$ cat src/rtl/mac_seq_ctrl.sv
// Dot-product sequencer: clears the shared MAC, streams len weight/input pairs
// from synchronous-read memories into it, then captures the accumulated result.
module mac_seq_ctrl #(
  parameter int unsigned ADDR_W = 8,
  parameter int unsigned DATA_W = 8,
  parameter int unsigned ACC_W  = 16
) (
  input  logic              clk,
  input  logic              rst,
  input  logic              start,
  input  logic [ADDR_W-1:0] len,
  input  logic [ADDR_W-1:0] w_base,
  input  logic [ADDR_W-1:0] x_base,
  output logic              rd_en,
  output logic [ADDR_W-1:0] w_addr,
  output logic [ADDR_W-1:0] x_addr,
  input  logic [DATA_W-1:0] w_rdata,
  input  logic [DATA_W-1:0] x_rdata,
  output logic              mac_rst,
  output logic [DATA_W-1:0] mac_a,
  output logic [DATA_W-1:0] mac_b,
  input  logic [ACC_W-1:0]  mac_out,
  output logic              busy,
  output logic              done,
  output logic [ACC_W-1:0]  result
);

  typedef enum logic [2:0] {IDLE, CLEAR, FETCH, DRAIN, CAPTURE} state_t;

  state_t              state_q, state_d;
  logic [ADDR_W-1:0]   len_q, len_d;
  logic [ADDR_W-1:0]   wb_q, wb_d;
  logic [ADDR_W-1:0]   xb_q, xb_d;
  logic [ADDR_W-1:0]   idx_q, idx_d;
  logic                valid_q, valid_d;
  logic                done_q, done_d;
  logic [ACC_W-1:0]    result_q, result_d;
  logic                fetch_c;
  logic                clear_c;

  always_ff @(posedge clk) begin
    if (rst) begin
      state_q  <= IDLE;
      len_q    <= '0;
      wb_q     <= '0;
      xb_q     <= '0;
      idx_q    <= '0;
      valid_q  <= 1'b0;
      done_q   <= 1'b0;
      result_q <= '0;
    end else begin
      state_q  <= state_d;
      len_q    <= len_d;
      wb_q     <= wb_d;
      xb_q     <= xb_d;
      idx_q    <= idx_d;
      valid_q  <= valid_d;
      done_q   <= done_d;
      result_q <= result_d;
    end
  end

  always_comb begin
    state_d  = state_q;
    len_d    = len_q;
    wb_d     = wb_q;
    xb_d     = xb_q;
    idx_d    = idx_q;
    result_d = result_q;
    done_d   = 1'b0;
    fetch_c  = 1'b0;
    clear_c  = 1'b0;
    case (state_q)
      IDLE: begin
        if (start) begin
          len_d   = len;
          wb_d    = w_base;
          xb_d    = x_base;
          state_d = CLEAR;
        end
      end
      CLEAR: begin
        clear_c = 1'b1;
        idx_d   = '0;
        state_d = (len_q == '0) ? CAPTURE : FETCH;
      end
      FETCH: begin
        fetch_c = 1'b1;
        idx_d   = idx_q + ADDR_W'(1);
        if (idx_q == len_q - ADDR_W'(1)) state_d = DRAIN;
      end
      DRAIN: state_d = CAPTURE;
      CAPTURE: begin
        result_d = mac_out;
        done_d   = 1'b1;
        state_d  = IDLE;
      end
      default: state_d = IDLE;
    endcase
  end

  // Read data arrives one cycle after the strobe, so the operand-valid flag
  // is simply the strobe delayed by one clock.
  assign valid_d = fetch_c & ~rst;
  assign rd_en   = fetch_c & ~rst;
  assign w_addr  = wb_q + idx_q;
  assign x_addr  = xb_q + idx_q;
  assign mac_rst = rst | clear_c;
  assign mac_a   = (valid_q && !rst) ? w_rdata : '0;
  assign mac_b   = (valid_q && !rst) ? x_rdata : '0;
  assign busy    = (state_q != IDLE);
  assign done    = done_q;
  assign result  = result_q;

endmodule

$ cat config.mk
export PLATFORM = asap7
export DESIGN_NAME = mac_seq_ctrl
export DESIGN_NICKNAME = d
export VERILOG_FILES = /design/src/rtl/mac_seq_ctrl.sv
export SDC_FILE = /design/constraint.sdc
export NUM_CORES = 1
export LEC_CHECK = 0
export BUFFER_PORTS_ARGS = -buffer_cell BUFx2_ASAP7_75t_R
export CAP_MARGIN = 20
export CORE_UTILIZATION = 31
export CORNER = BC
export DETAILED_ROUTE_END_ITERATION = 8
export HOLD_SLACK_MARGIN = 2.0
export PLACE_DENSITY = 0.57
export SETUP_SLACK_MARGIN = 5.0
export SLEW_MARGIN = 5
export SYNTH_ARGS = -nofsm -noshare
export SYNTH_HDL_FRONTEND = slang
export SYNTH_SLANG_ARGS = --single-unit
$ cat constraint.sdc
# times in ps, capacitances in fF
create_clock -name clk -period 1050 [get_ports clk]
set_input_delay 315 -clock clk [delete_from_list [all_inputs] [get_ports clk]]
set_output_delay 315 -clock clk [all_outputs]
set_load 1 [all_outputs]
; ---- Word-level counts from Yosys, hierarchy flattened
; Cells that the tools add are included.
; Widths: inputs -> output; s select.
[classes]
mux = 10
n_eq_ne = 7
bitwise_logic = 3
reduce_logical = 8
n_addsub = 4
[op_table]
columns = op, count
row1 = $add 8x8->8, 2
row2 = $mux 8, 2
row3 = $pmux 8 s2, 1
row4 = $pmux 3 s4, 1
row5 = $mux 3, 3
row6 = $add 8x1->8 const B, 1
row7 = $eq 8x8->1, 1
row8 = $logic_not 8->1, 1
row9 = $sub 8x1->8 const B, 1
row10 = $eq 3x2->1 const B, 2
row11 = $ne 2x2->1 const B, 2
row12 = $reduce_and 2->1, 2
row13 = $eq 3x1->1 const B, 1
row14 = $eq 3x3->1 const B, 1
row15 = $logic_not 3->1, 1
row16 = $mux 1, 3
row17 = $reduce_bool 3->1, 1
row18 = $reduce_bool 2->1, 1
row19 = $and 1x1->1, 1
row20 = $logic_and 1x1->1, 1
row21 = $logic_not 1->1, 1
row22 = $not 1->1, 1
row23 = $or 1x1->1, 1
[totals]
out_inout_bits = 52
ff_bits = 53
word_cells = 40
in_bits = 59

; ---- Longest topological paths before layout
; Gate-level depths: netlist of the first run.
[depth]
ltp_word = 4
ltp_mapped = 10
ltp_nobuf = 9

; ---- Least setup slack after synthesis of the first run
; Ideal clock, no wire load.
[synth_timing]
path_type = input port to output port
from = in rst
to = out mac_a[4]
path_buffers = 2
path_slack_ps = 330.7
cell_stages = 4
required_time_ps = 735.0
arrival_ps = 404.3
cell_sequence = BUFx2 NOR2x1 BUFx2 AND2x2
[synth_via]
elab_chain_len = 3
[synth_lines]
columns = element, line
row1 = "start, declared", 9  ; input logic rst,
row2 = $logic_not 1->1, 109  ; assign mac_a = (valid_q && !rst) ? w_rdata : '0;
row3 = $logic_and 1x1->1, 109
row4 = $mux 8, 109
row5 = "end, declared", 20  ; output logic [DATA_W-1:0] mac_a,
; No other way between the ends.

; ---- Worst setup path after layout of the first run
[layout_timing]
from = in rst
to = out rd_en
[layout_via]
elab_chain_len = 2
[layout_lines]
columns = element, line
row1 = $not 1->1, 105  ; assign rd_en = fetch_c & ~rst;
row2 = $and 1x1->1, 105
row3 = "end, declared", 14  ; output logic rd_en,
; No other way between the ends.

==> results of run 1 <==
## layer usage
metal	vias to the layer above	track usage [%]	share of wire, %	wire length (um)
M7	-	0	0	0
M6	0	0	0	0
M3	182	10.7	43	400
M2	1672	13.1	42	387
M1	1300	-	-	-
M4	36	3.08	12	112
M5	0	1.60	3.3	31
## cell type report
type                    count  area [um2]
flip-flops and latches     53        15.5
repair buffers            111        8.11
clock inverters             1      0.0729
fillers                   700        87.9
multi-input cells         226        25.4
inverters                  35        1.55
clock buffers               7       0.700
well taps                  88        2.57
## path summary, 6_finish.rpt
| kind | slack, ps | startpoint | to |
|---|---|---|---|
| hold / removal | 50 | state_q[2] | state_q[2] |
| setup / recovery | 299 | rst | rd_en |
| setup reg to reg | 822 | state_q[1] | result[9] |
| hold reg to reg | 50 | state_q[2] | state_q[2] |
## critical path: stages
cell	delay, ps
BUFx2	25
INVx1	10
BUFx3	35
AND2x2	27
BUFx2	14
## synthesized netlist by cell type, types with 7 or more instances
cell type  count
INVx1         34
OR3x1          9
AO21x1        11
AND3x1         8
BUFx2         20
DFFHQNx1      53
NAND2x1       45
OA211x2       44
XNOR2x2       21
AND2x2        21
MAJx2          7
NOR2x1         8
## flip-flops by register name (all words and copies together), names as in the netlist
signal,flops
wb_q,8
state_q,3
valid_q,1
result,16
done,1
xb_q,8
len_q,8
idx_q,8
## power breakdown
| part | switching, mW | internal (mW) |
|---|---|---|
| registers | 0.00817 | 0.0849 |
| clock network | 0.0246 | 0.0156 |
| logic | 0.0238 | 0.0348 |
| total | 0.0566 | 0.135 |
## per-stage QoR
step                      util [%]  std cells
final                         38.0        521
after global routing          38.0        521
after CTS                     38.0        521
after detailed placement      37.5        513
after global placement        37.5        513
after floorplan                  -        338
## cell families after synthesis
family,after synthesis
AOI/OAI and AO/OA,73
xor gates and xnor gates,30
adders and majority gates,13
buffers and inverters,59
DFF,53
and+or+nand+nor,110
==> metrics.csv, run 1 <==
stage,metric,value,unit
critical_path,Crit. End Element,output pin,
global_routing,GR Overflow Total,0,
timing,worst setup margin,299,ps
critical_path,worst endpoint required time,735,ps
floorplan,Initial Util,31.3,%
synth,compound-cell area share of the yosys netlist,18.8,%
clock_network,H-tree levels,2,
min_path,cell depth of the worst min-delay path,1,
synth,cells after synthesis,338,
timing,Setup Skew,3.60,ps
synth,Synth Register Bits,53,
clock_network,Clock Path Buffers,2,
clock_network,clock buffer count from CTS,5,
floorplan,Die W,14.0,um
cells_and_area,Area Overhead vs Synth,21.4,%
routing,vias per inst,6.12,
synth,simple-gate portion of the synthesized area,22.8,%
placement,GP Congestion,0.556,
timing,fin crit period,751,ps
synth,xor/xnor share of the synthesized area,10.9,%
synth,adder-cell share of the synthesized area,4.83,%
timing,fmax,1330,MHz
routing,Post-DRT Antenna Nets,0,
floorplan,Core Area,142,um2
placement,DP HPWL,708,um
routing,starting DRC count in detailed routing,66,
min_path,worst min path class,reg2reg,
floorplan,I/O pin cnt,111,
timing,Worst-Margin Slew,203,ps
critical_path,worst setup path class,in2out,
cells_and_area,diode count,0,
cells_and_area,"commonest non-fill, non-tap cell in the layout",BUFx2,
placement,number of I/O port buffers,110,
synth,"Net Count, Synth",403,
synth,Mean Syn Cell Area,0.131,um2
routing,Routed WL,931,um
routing,Wirelength per Cell,1.79,um
clock_network,CTS tree,done,
floorplan,Die Y,14.0,um
synth,Synthesis Warnings,1,
synth,post-synth cell types,38,
synth,async set or reset register ratio after synthesis,0,%
cells_and_area,most frequent cells in the layout,"BUFx2, DFFHQNx1, NAND2x1",
clock_network,"Reg clk slew, reported paths",21,ps
routing,DR vias,3190,
power_and_ir_drop,pwr/cell area,3560,nW/um2
cells_and_area,Layout Nets,497,
timing,Tcrit/Tclk final,71.5,%
floorplan,std cell rows,44,
synth,ranking of synthesized cells by area,"DFFHQNx1, OA211x2, NAND2x1",
timing,final setup fails,0,
clock_network,Worst-Skew Late Latency,45,ps
cells_and_area,share of cells above drive strength 1,54.0,%
cells_and_area,final non-filler cell area,53.9,um2
critical_path,worst-path maximum fanout,47,
placement,Place WS,300,ps
synth,sequential share of the synthesized area,34.8,%
timing,Final Hold Fails,0,
critical_path,crit path DAT,436,ps
power_and_ir_drop,VDD IR max,858,uV
clock_network,# hold bufs at CTS,0,
timing,RSZ-0062 raised after global routing,false,
global_routing,number of global-route vias before repair,3048,
flow_run,Max-Cap Viols,0,
power_and_ir_drop,P_leak,34.9,nW
status,status,finished clean,
floorplan,die area,195,um2
placement,DP Area,53.1,um2
timing,Hold Slack,50.4,ps
global_routing,pin count of the biggest net entering global routing,48,
routing,Post-route DRC,0,
clock_network,clock root cell,BUFx4,
synth,post-synth top area share,34.8,%
clock_network,post-cts resize count,0,
clock_network,postcts setup bufs,0,
synth,largest family of logic cells by synthesized area,simple AND/OR/NAND/NOR gates,
synth,cell area after synthesis,44.4,um2
global_routing,first-pass GRT wire length,1.48,mm
timing,total negative slack,0,ps
synth,ys flop type,DFFHQNx1,
synth,Synth area leader,DFFHQNx1,
power_and_ir_drop,"Power, Total",0.192,mW
timing,max_slew headroom,36.6,%
timing,fin. max-slew vios,0,
critical_path,crit start category,input pin,
routing,drt pass-1 iters,3,
global_routing,total global-route track usage,5.81,%
critical_path,reg2reg path depth,4,
clock_network,TritonCTS sink count,53,
(Power assumes the default switching activity.)
==> inputs of run 2 (changes only) <==
==> constraint.sdc (replaced) <==
# times in ps, capacitances in fF
create_clock -name clk -period 770 [get_ports clk]
set_input_delay 231 -clock clk [delete_from_list [all_inputs] [get_ports clk]]
set_output_delay 231 -clock clk [all_outputs]
set_load 1 [all_outputs]
==> metrics.csv, run 2 (synthesis results as in run 1) <==
stage,metric,value,unit
timing,total negative slack,0,ps
floorplan,std cell rows,44,
timing,fin crit period,578,ps
routing,Routed WL,942,um
clock_network,Worst-Skew Late Latency,44,ps
floorplan,die area,195,um2
critical_path,Crit. End Element,output pin,
timing,max_slew headroom,35.7,%
clock_network,post-cts resize count,0,
placement,GP Congestion,0.555,
clock_network,TritonCTS sink count,53,
placement,dpl cells,513,
critical_path,Reg-to-Reg End,result[1],
timing,Final Hold Fails,0,
critical_path,crit path launch,rst,
clock_network,H-tree levels,2,
floorplan,Core Area,142,um2
floorplan,Initial Util,31.3,%
timing,Tcrit/Tclk final,75.1,%
clock_network,clock buffer count from CTS,5,
cells_and_area,max reg flops,16,
timing,RSZ-0062 raised after global routing,false,
min_path,worst min path class,reg2reg,
cells_and_area,"commonest non-fill, non-tap cell in the layout",BUFx2,
clock_network,postcts setup bufs,0,
global_routing,Top Usage Layer GRT,M2,
global_routing,pin count of the biggest net entering global routing,46,
global_routing,M4 GRT Util,3.23,%
flow_run,Max-Cap Viols,0,
critical_path,Setup crit end,mac_b[5],
cells_and_area,Seq. cell area,15.5,um2
global_routing,total global-route track usage,5.94,%
clock_network,clock root cell,BUFx4,
clock_network,"Reg clk slew, reported paths",21,ps
cells_and_area,fin cells,520,
power_and_ir_drop,"Power, Total",0.260,mW
routing,starting DRC count in detailed routing,64,
timing,fmax,1730,MHz
critical_path,reg2reg path depth,4,
power_and_ir_drop,pwr/cell area,4840,nW/um2
timing,Worst-Margin Slew,206,ps
critical_path,most frequent cell on the critical path,BUFx2,
power_and_ir_drop,P_leak,34.8,nW
global_routing,GR Overflow Total,0,
critical_path,worst endpoint required time,539,ps
routing,Post-route DRC,0,
clock_network,Clock Path Buffers,2,
cells_and_area,Layout Nets,497,
global_routing,M3 usage,11.3,%
cells_and_area,multi-input logic area,25.4,um2
placement,DP HPWL,711,um
timing,Setup Skew,2.52,ps
floorplan,Die Y,14.0,um
timing,fin. max-slew vios,0,
clock_network,CTS tree,done,
critical_path,reg2reg setup slack,539,ps
critical_path,worst setup path class,in2out,
global_routing,M2 Use GR,12.9,%
timing,final setup fails,0,
global_routing,first-pass GRT wire length,1.50,mm
global_routing,number of global-route vias before repair,3174,
critical_path,delay of the slowest cell on the worst path,43,ps
critical_path,CP cell instances,"BUFx2, NOR2x1, AND2x2, BUFx2",
placement,number of I/O port buffers,110,
power_and_ir_drop,VDD IR max,1040,uV
routing,Post-DRT Antenna Nets,0,
cells_and_area,share of cells above drive strength 1,53.9,%
critical_path,crit start category,input pin,
cells_and_area,Area Overhead vs Synth,21.2,%
critical_path,worst-path maximum fanout,16,
routing,DR vias,3244,
critical_path,slowest CP cell,NOR2x1,
critical_path,reg2reg start,state_q[1],
clock_network,# hold bufs at CTS,0,
routing,vias per inst,6.24,
critical_path,crit path DAT,347,ps
routing,drt pass-1 iters,4,
cells_and_area,diode count,0,
status,status,finished clean,
cells_and_area,most frequent cells in the layout,"BUFx2, DFFHQNx1, NAND2x1",
floorplan,I/O pin cnt,111,
cells_and_area,Filler Cell Count,689,
floorplan,Die W,14.0,um
routing,Wirelength per Cell,1.81,um
[run 2: cell count changes in the layout (fill, tap and decap cells not counted)]
cell	delta
INVx3	-1
[run 2: final cells by class]
cell class | count | area share (%)
Multi-Input combinational cell | 226 | 47.3
Clock buffer | 7 | 1.30
Timing Repair Buffer | 111 | 15.1
Inverter | 35 | 2.87
Sequential cell | 53 | 28.7
Tap cell | 88 | 4.77
[run 2: metal layers]
metal,part of all wire (%),wire length [um]
M6,0,0
M2,41,383
M4,12,114
M3,44,416
M7,0,0
M5,2.9,27
[run 2: through the flow]
stage	cell area [um2]	setup slack [ps]	hold slack, ps	util, %
after detailed placement	53.1	195	50.1	37.5
after global placement	53.1	198	49.6	37.5
after CTS	53.8	195	50.5	37.9
final	53.8	192	51.0	37.9
after floorplan	44.4	219	47.7	-
after global routing	53.8	187	52.6	37.9
[run 2: report_power, final]
group          internal [mW]  switching, mW
clock                 0.0205         0.0327
sequential             0.116         0.0112
combinational         0.0475         0.0325
total                  0.184         0.0764
[run 2: critical path, delay by kind of cell]
family | cells | cell delay, ps
buffers and inverters | 2 | 39
and+or+nand+nor | 2 | 69
[run 2: worst min path at each step]
| stage | end | slack, ps | from | depth (start not counted) |
|---|---|---|---|---|
| 2_1_floorplan | state_q[2] | 48 | state_q[2] | 1 |
| 3_3_place_gp | state_q[2] | 50 | state_q[2] | 1 |
| 3_5_place_dp | state_q[2] | 50 | state_q[2] | 1 |
| 4_1_cts | state_q[2] | 50 | state_q[2] | 1 |
| 5_1_grt | state_q[2] | 53 | state_q[2] | 1 |
| 6_report | state_q[2] | 51 | state_q[2] | 1 |
==> inputs of run 3 (changes only) <==
--- a/config.mk
+++ b/config.mk
@@ -11,7 +11,7 @@
 export CORNER = BC
 export DETAILED_ROUTE_END_ITERATION = 8
 export HOLD_SLACK_MARGIN = 2.0
-export PLACE_DENSITY = 0.57
+export PLACE_DENSITY = 0.59
 export SETUP_SLACK_MARGIN = 5.0
 export SLEW_MARGIN = 5
 export SYNTH_ARGS = -nofsm -noshare
==> constraint.sdc (replaced) <==
# times in ps, capacitances in fF
create_clock -name clk -period 480 [get_ports clk]
set_input_delay 144 -clock clk [delete_from_list [all_inputs] [get_ports clk]]
set_output_delay 144 -clock clk [all_outputs]
set_load 1 [all_outputs]
==> metrics.csv, run 3 (synthesis results as in run 1) <==
stage,metric,value,unit
global_routing,number of global-route vias before repair,3164,
routing,Wirelength per Cell,1.82,um
critical_path,Reg-to-Reg End,result[0],
clock_network,postcts setup bufs,0,
routing,routed wl M4,115,um
routing,vias per inst,6.18,
critical_path,cell family contributing the most delay on the critical path,adder cells,
routing,Routed WL,951,um
routing,Post-DRT Antenna Nets,0,
critical_path,crit path launch,idx_q[1],
timing,RSZ-0062 raised after global routing,false,
timing,Final Hold Fails,0,
placement,DP HPWL,722,um
global_routing,pin count of the biggest net entering global routing,45,
floorplan,die area,195,um2
power_and_ir_drop,VDD IR max,1970,uV
cells_and_area,max reg flops,16,
power_and_ir_drop,pwr/cell area,7990,nW/um2
placement,GP Congestion,0.562,
timing,final setup fails,0,
timing,Tcrit/Tclk final,93.3,%
floorplan,Core Area,142,um2
cells_and_area,Area Overhead vs Synth,22.0,%
power_and_ir_drop,P_leak,35.3,nW
routing,M3 routed WL,401,um
critical_path,reg2reg start,state_q[1],
clock_network,post-cts resize count,0,
critical_path,crit path buf inv count,4,
cells_and_area,Layout Nets,499,
cells_and_area,"commonest non-fill, non-tap cell in the layout",BUFx2,
critical_path,delay of the slowest cell on the worst path,37,ps
timing,Worst-Margin Slew,202,ps
critical_path,slowest CP cell,DFFHQNx1,
clock_network,Clock Path Buffers,2,
floorplan,Initial Util,31.3,%
floorplan,Die Y,14.0,um
routing,DR vias,3232,
clock_network,CTS tree,done,
status,status,finished clean,
global_routing,first-pass GRT wire length,1.52,mm
min_path,Hold Path Origin,state_q[2],
critical_path,CP cell instances,"BUFx3, INVx2, FAx1, INVx1, FAx1, MAJx2, MAJx2, FAx1, XNOR2x2, XNOR2x2, BUFx2",
clock_network,Worst-Skew Late Latency,46,ps
critical_path,crit path DAT,304,ps
timing,fmax,2230,MHz
floorplan,Die W,14.0,um
cells_and_area,final core utilization,38.2,%
critical_path,reg2reg setup slack,250,ps
critical_path,worst endpoint required time,336,ps
floorplan,std cell rows,44,
critical_path,worst-path maximum fanout,9,
critical_path,most frequent cell on the critical path,FAx1,
critical_path,worst setup path class,reg2out,
clock_network,# hold bufs at CTS,0,
floorplan,I/O pin cnt,111,
critical_path,Crit. End Element,output pin,
min_path,worst min path class,reg2reg,
min_path,cell depth of the worst min-delay path,1,
global_routing,GR Overflow Total,0,
clock_network,TritonCTS sink count,53,
min_path,WHS Endpoint,state_q[2],
global_routing,total global-route track usage,6.02,%
critical_path,reg2reg path depth,4,
timing,fin. max-slew vios,0,
cells_and_area,diode count,0,
timing,Setup Skew,2.91,ps
clock_network,"Reg clk slew, reported paths",23,ps
timing,fin crit period,448,ps
routing,drt pass-1 iters,3,
clock_network,clock buffer count from CTS,5,
routing,Post-route DRC,0,
routing,wl on M2,398,um
flow_run,Max-Cap Viols,0,
cells_and_area,most frequent cells in the layout,"BUFx2, DFFHQNx1, NAND2x1",
timing,max_slew headroom,36.8,%
critical_path,crit start category,register,
cells_and_area,share of cells above drive strength 1,54.3,%
timing,total negative slack,0,ps
clock_network,clock root cell,BUFx4,
placement,number of I/O port buffers,110,
clock_network,H-tree levels,2,
routing,starting DRC count in detailed routing,68,
[run 3: changes by cell type in the layout (fill, tap and decap cells not counted), sizes merged]
cell,previous run,this run
BUF,118,119
INV,35,37
[run 3: cell type report]
| type | instances | area [um2] |
|---|---|---|
| sequential | 53 | 15.5 |
| timing repair buffer | 113 | 8.28 |
| clock inverter | 2 | 0.146 |
| multi-input combinational | 226 | 25.4 |
| tap | 88 | 2.57 |
| inverter | 35 | 1.55 |
| clock buffer | 6 | 0.744 |
| fill | 706 | 87.6 |
[run 3: report_power, final]
group	leakage [nW]	switching [mW]	total [mW]	internal (mW)
combinational	26.0	0.0536	0.130	0.0765
clock	0.707	0.0588	0.100	0.0416
sequential	8.64	0.0164	0.202	0.186
[run 3: worst register-to-register path, stage delays in order, from the launching register on]
cell      delay (ps)
DFFHQNx1          53
INVx1             19
OR3x1             92
NAND2x1           35
OA211x2           23
[run 3: layer usage]
metal	part of all wire, %	vias up	GRT usage, %
M5	3.9	0	2.22
M4	12	34	3.29
M3	42	167	10.7
M6	0	0	0
M7	0	-	0
M2	42	1728	13.4
M1	-	1303	-
[run 3: worst max path at each step]
stage / endpoint / slack, ps / cells after the start
after floorplan: w_addr[6] / 92 / 10
after global placement: rd_en / 80 / 4
after detailed placement: mac_a[6] / 79 / 4
after CTS: w_addr[6] / 30 / 11
after global routing: w_addr[6] / 20 / 11
final: w_addr[6] / 32 / 11
[run 3: per-stage QoR]
step	power, mW	setup slack [ps]	instances	instance area [um2]	hold slack, ps
2_1_floorplan	0.308	92.0	338	44.4	47.7
3_3_place_gp	0.339	80.3	515	53.3	49.8
3_5_place_dp	0.340	79.0	515	53.3	50.9
4_1_cts	0.436	29.9	523	54.2	51.8
5_1_grt	0.447	20.2	523	54.2	54.0
6_report	0.433	32.2	523	54.2	51.8
